<file path="config.mk">
export PLATFORM = ihp-sg13g2
export DESIGN_NAME = fetch_unit
export DESIGN_NICKNAME = d
export VERILOG_FILES = /design/src/rtl/fetch_unit_pkg.sv /design/src/rtl/fetch_unit.sv
export SDC_FILE = /design/constraint.sdc
export NUM_CORES = 1
export LEC_CHECK = 0
export ABC_AREA = 1
export BUFFER_PORTS_ARGS = -buffer_cell sg13g2_buf_4
export CAP_MARGIN = 20
export CELL_PAD_IN_SITES_DETAIL_PLACEMENT = 1
export CELL_PAD_IN_SITES_GLOBAL_PLACEMENT = 1
export CORE_UTILIZATION = 42
export CTS_CLUSTER_SIZE = 4
export DETAILED_ROUTE_END_ITERATION = 7
export PLACE_DENSITY_LB_ADDON = 0.1
export SLEW_MARGIN = 20
export SYNTH_ARGS = -nofsm -noshare
export SYNTH_HDL_FRONTEND = slang
export SYNTH_SLANG_ARGS = --single-unit
</file>
<file path="constraint.sdc">
create_clock -name clk -period 2.85 [get_ports clk]
set_input_delay 0.1425 -clock clk [delete_from_list [all_inputs] [get_ports clk]]
set_output_delay 0.1425 -clock clk [all_outputs]
set_load 0.02 [all_outputs]
</file>
<file path="src/rtl/fetch_unit_pkg.sv">
// Shared CPU definitions used by the fetch stage: HALT opcode, PC step,
// fetch FSM states and the decode-side instruction packet.
package fetch_unit_pkg;

  localparam logic [15:0] HALT_OPCODE = 16'hFFFF;
  localparam logic [15:0] PC_STEP     = 16'd2;

  typedef enum logic {
    RUN    = 1'b0,
    HALTED = 1'b1
  } fetch_state_e;

  // Instruction register contents handed to decode.
  typedef struct packed {
    logic [15:0] pc;
    logic [15:0] word;
  } fetch_pkt_t;

endpackage

</file>
<file path="src/rtl/fetch_unit.sv">
// Instruction fetch stage: drives PCAddress from the pc register, captures the
// combinational memory word into a one-deep instruction register with a
// valid/ready handshake, and accepts redirects from branch resolution.
// Optional macro FETCH_HALT_EN: stop fetching after presenting HALT_OPCODE.
module fetch_unit
  import fetch_unit_pkg::*;
#(
  parameter logic [15:0] RESET_PC = 16'h0000
) (
  input  logic        clk,
  input  logic        rst_n,
  output logic [15:0] PCAddress,
  input  logic [15:0] Instruction,
  output logic [15:0] instr_out,
  output logic [15:0] instr_pc,
  output logic        instr_valid,
  input  logic        instr_ready,
  input  logic        redirect_valid,
  input  logic [15:0] redirect_target,
  output logic        halted
);

  fetch_state_e state, state_nxt;
  logic [15:0]  pc;
  fetch_pkt_t   ir;
  logic         ir_vld;
  logic         load;
  logic         is_halt;
  logic         unused_tgt_lsb;

  // Targets are halfword aligned; bit 0 is dropped.
  assign unused_tgt_lsb = redirect_target[0];

  // Register is free when empty or being drained this cycle; redirect wins.
  assign load = (!ir_vld || instr_ready) && (state == RUN) && !redirect_valid;

`ifdef FETCH_HALT_EN
  assign is_halt = (Instruction == HALT_OPCODE);
`else
  assign is_halt = 1'b0;
`endif

  assign PCAddress   = pc;
  assign instr_out   = ir.word;
  assign instr_pc    = ir.pc;
  assign instr_valid = ir_vld;

  // FSM state register.
  always_ff @(posedge clk or negedge rst_n) begin
    if (!rst_n) state <= RUN;
    else        state <= state_nxt;
  end

  // FSM next state: halt after capturing HALT, resume only on redirect.
  always_comb begin
    state_nxt = state;
    if (redirect_valid)        state_nxt = RUN;
    else if (load && is_halt)  state_nxt = HALTED;
  end

  // FSM outputs.
  always_comb begin
`ifdef FETCH_HALT_EN
    halted = (state == HALTED);
`else
    halted = 1'b0;
`endif
  end

  // pc and instruction register: redirect flush, load, or drain after transfer.
  always_ff @(posedge clk or negedge rst_n) begin
    if (!rst_n) begin
      pc     <= RESET_PC;
      ir     <= '0;
      ir_vld <= 1'b0;
    end else if (redirect_valid) begin
      pc     <= {redirect_target[15:1], 1'b0};
      ir_vld <= 1'b0;
    end else if (load) begin
      ir.word <= Instruction;
      ir.pc   <= pc;
      ir_vld  <= 1'b1;
      pc      <= pc + PC_STEP;
    end else if (ir_vld && instr_ready) begin
      ir_vld <= 1'b0;
    end
  end

endmodule

</file>
* Word-level counts from Yosys, hierarchy flattened *
Index checks and enable logic that the tools add are counted.

operators by class
  $add $sub $neg = 1
  multiplexer cells = 6
  bitwise operators = 2
  reductions and logical operators = 9

operators by type and width
  kind                                                             count
  16-bit two-way mux                                               2
  16-bit by 2-bit adder with 16-bit output, second input constant  1
  1-bit two-way mux                                                4
  1-bit logical AND                                                3
  3-bit nonzero test                                               1
  1-bit zero test                                                  2
  1-bit inverter                                                   2
  2-bit AND reduction                                              1
  2-bit nonzero test                                               1
  1-bit logical OR                                                 1

word-level totals
  register bits after elaboration = 50
  output and inout bits = 50
  word-level logic and storage cells = 23

* Logic depth before layout (Yosys ltp) *
  word-level depth = 6
  gate-level depth with buffers = 10

* Worst setup path after synthesis *
Ideal clock, no wire load.

  path type = reg-to-reg
  start = register pc[1] (netlist: PCAddress[1])
  end = register pc[14] (netlist: PCAddress[14])
  setup time = 0.119 ns
  arrival = 1.214 ns
  data required time = 2.731 ns
  setup slack = 1.517 ns
  stages on the path, launching flop included = 11
  path buffers = 0
  cells stage by stage = dfrbpq_1 > nand2_2 > nor3_2 > nand3_1 > nor3_2 > nand3_1 > nor3_2 > nand2_1 > nand2_1 > nand3_1 > nand2_1

between the ends
  cells in the longest elaborated chain, start to end = 3

ends and longest elaborated chain
  what                                      RTL line          RTL
  start, declared                           fetch_unit.sv:24  logic [15:0] pc;
  start signal, assigned                    fetch_unit.sv:77  pc <= {redirect_target[15:1], 1'b0};
  start signal, assigned                    fetch_unit.sv:83  pc <= pc + PC_STEP;
  16-bit by 2-bit adder with 16-bit output  fetch_unit.sv:83
  16-bit two-way mux                        fetch_unit.sv:79  end else if (load) begin
  16-bit two-way mux                        fetch_unit.sv:76  end else if (redirect_valid) begin

Every way passes these cells. The select of a mux whose other input is x is not followed.
A chain may end at the register's enable or synchronous reset.

* Final worst setup path *
  start = register pc[2] (netlist: PCAddress[2])
  end = register pc[14] (netlist: PCAddress[14])

The elaborated chain is that of the path after synthesis.

==> results by group <==
Outcome
  – Status: finished clean

Timing
  – Slew at the pin closest to its max-slew limit: 268 ps
  – Crit path time final: 1560 ps
  – Slew HR: 89.3%
  – Period utilisation layout: 54.6%
  – Final setup margin: 1290 ps
  – Worst Skew: 6.82 ps
  – RSZ-0062 raised after global routing: false
  – Post-Route Setup TNS: 0 ps
  – Final setup viols: 0
  – Final Max Tran Viols: 0
  – FMAX: 643 MHz
  – Pins over their fanout limit: 0
  – Hold Fails Final Rpt: 0

Synthesis
  – Sequential area share after synthesis: 61.8%
  – Main combinational cell family by area after synthesis: simple AND/OR/NAND/NOR gates
  – Post-synthesis xor/xnor area fraction: 1.17%
  – Post-synthesis cell type count: 21
  – #FFs+latches synth: 47
  – Multiplexer share of the synthesized area: between 9 and 10%
  – Leading area contributor after synthesis: dfrbpq_1
  – Top post-synthesis cells by area: dfrbpq_1 (62%), mux2_1 (9.7%), nand2_1 (6.2%)
  – Mapped Avg Cell Area: 19.7 sq um
  – Post-Syn Area: 3720 sq um
  – Simple-Gate Fraction of Synth Area: 14.3%
  – Yosys top cell area share: 61.8%
  – Gate Count Post-Synth: ~190
  – Synth warn: 1
  – Area fraction in compound gates after synthesis: roughly 8.4%

Setup path
  – Worst setup EP type: flip-flop
  – Max Fanout on Critical Path: 5
  – Startpoint Class: flip-flop
  – CP Class: flip-flop to flip-flop
  – CP Data Required Time: 2960 ps
  – WP data arrival: 1670 ps

Global route
  – Initial antenna violation count: 0
  – Grt ovf: 0
  – Metal2 Use GR: 17.9%
  – Vias in the first global route: 1845
  – Metal4 Track Usage GR: 0%
  – Pin count of the biggest net entering global routing: 9
  – Global-route wire length before repair: 12500 um
  – Total GRT Usage: under 10%
  – Metal3 GRT Util: about a tenth
  – Gr busiest metal: Metal2

Die
  – Die width: 129 um
  – Die Ht: between 100 and 150 um
  – N_taps: 0
  – Starting Density: 43.8%
  – Core area: 8490 sq um
  – Die ar.: 16700 sq um
  – # IOs: 86
  – Row count: 24

Route
  – # DRC: 0
  – Initial DRT Pass Iterations: 4
  – Metal2 wire length: roughly 4600 um
  – Vias: between 1500 and 2000
  – Antenna viol nets, final: 0
  – Final WL: 8130 um
  – Detailed-route wire length per cell: between 20 and 30 um
  – Metal3 wire length: 3530 um
  – DRT iter0 DRCs: 60
  – Via density: around 5.7
  – Routed Metal4 length: 25 um

Power
  – Power Dens Cells: 308 nW/um^2
  – LEAKAGE: 226 nW
  – Total power: 1.57 mW
  – Max rail drop VDD: about 3000 uV

CTS
  – H-tree levels: 3
  – Longest Clk Path Bufs: 2
  – Setup repair bufs after CTS: 0
  – Gates resized, CTS repair: 0
  – CTS tree: built
  – Num CTS Buffers: 9
  – Hold buffers post-CTS: 0
  – Clock sinks: between 40 and 50
  – CTS clk-pin slew, worst paths: roughly 50 ps
  – Root cell of the clock tree: buf_4
  – Worst-Skew Late Latency: 220 ps

Placement
  – I/O Buffers: 81
  – DP Area: 4950 sq um
  – Gp weighted congestion: 0.498
  – Post-DP HPWL: 6610 um
  – DP Worst Slack: 1310 ps

Final layout
  – Share of the core filled with cells: 59.9%
  – Layout overhead on the synthesized area: 36.6%
  – Commonest non-fill, non-tap cell in the layout: buf_4
  – Fraction of layout cells with a size suffix above 1: 32.9%
  – Nets: 326
  – Ant. Diodes: 0
  – Design Area, Final: between 5000 and 6000 sq um
  – Most frequent cells in the layout: buf_4 (90), dfrbpq_1 (47), nand2_1 (32), mux2_1 (20), buf_1 (18)

Flow run
  – Max Cap Viol: 0

Min path
  – Min-delay worst type: primary input to flip-flop
[cells in the mapped netlist (all sizes together)]
library cell and instances:
buf 11, tielo 1, inv 12, nor3 4, nand3 14, nor2 5, xnor2 3, dfrbpq 47
a22oi 10, nor2b 1, nand4 3, mux2 20, nand2 33, o21ai 17, a21o 1, nand2b 3
a21oi 4
[registers in the layout, summed over array words and instances, names as in the netlist]
signal and flops:
instr_valid 1, instr_out 16, instr_pc 15, PCAddress 15
[logic make-up (layout without fill, tap and decap cells)]
logic type	count (synthesis)	in the layout
multiplexers	20	20
flip-flops	47	47
other	1	3
XOR/XNOR	3	3
AO/OA/AOI/OAI	32	32
AND/OR/NAND/NOR	63	63
buffers and inverters	23	121
[metal layers]
layer	vias up	part of all wire [%]
Metal5	-	0
Metal4	0	0.31
Metal3	8	43
Metal2	748	56
Metal1	877	-
[through the flow]
stage          hold WS (ps)  cells
2_1_floorplan           240    191
3_3_place_gp            283    279
3_5_place_dp            285    279
4_1_cts                45.8    289
5_1_grt                36.8    289
6_report               52.8    289
[critical path, cell delays in order (launching register included)]
cell      delay (ps)
dfrbpq_1         250
nand2_2          100
nor3_2           170
nand3_1          200
nor3_2           140
nand3_1          180
nor3_2           140
nand2_1          100
nand2_1           50
nand3_1           70
nand2_1           40
[final cells by class]
class / instances / area (sq um)
fill: 537 / 3410
clock inverter: 1 / 5.44
sequential: 47 / 2300
clock buffer: 9 / 131
timing repair buffer: 99 / 1310
multi-input combinational: 118 / 1250
tie: 3 / 21.8
inverter: 12 / 67.1
[worst paths after layout]
| check | endpoint | from | cells past startpoint | slack [ps] |
|---|---|---|---|---|
| setup / recovery | PCAddress[14] | PCAddress[2] | 10 | 1290 |
| hold / removal | instr_valid | redirect_valid | 2 | 50 |
| setup reg to reg | PCAddress[14] | PCAddress[2] | 10 | 1290 |
| hold reg to reg | instr_pc[1] | instr_pc[1] | 2 | 290 |
| max in group asynchronous | instr_pc[5] | rst_n | 4 | 2030 |
| min in group asynchronous | PCAddress[15] | rst_n | 1 | 100 |
[where the power goes]
group          switching, mW  total, mW  internal (mW)
Combinational          0.134      0.283          0.149
Sequential            0.0420       1.03          0.985
Clock                  0.140      0.257          0.117
Total                  0.315       1.57           1.25
No activity file was read; power rests on OpenSTA's default activity.
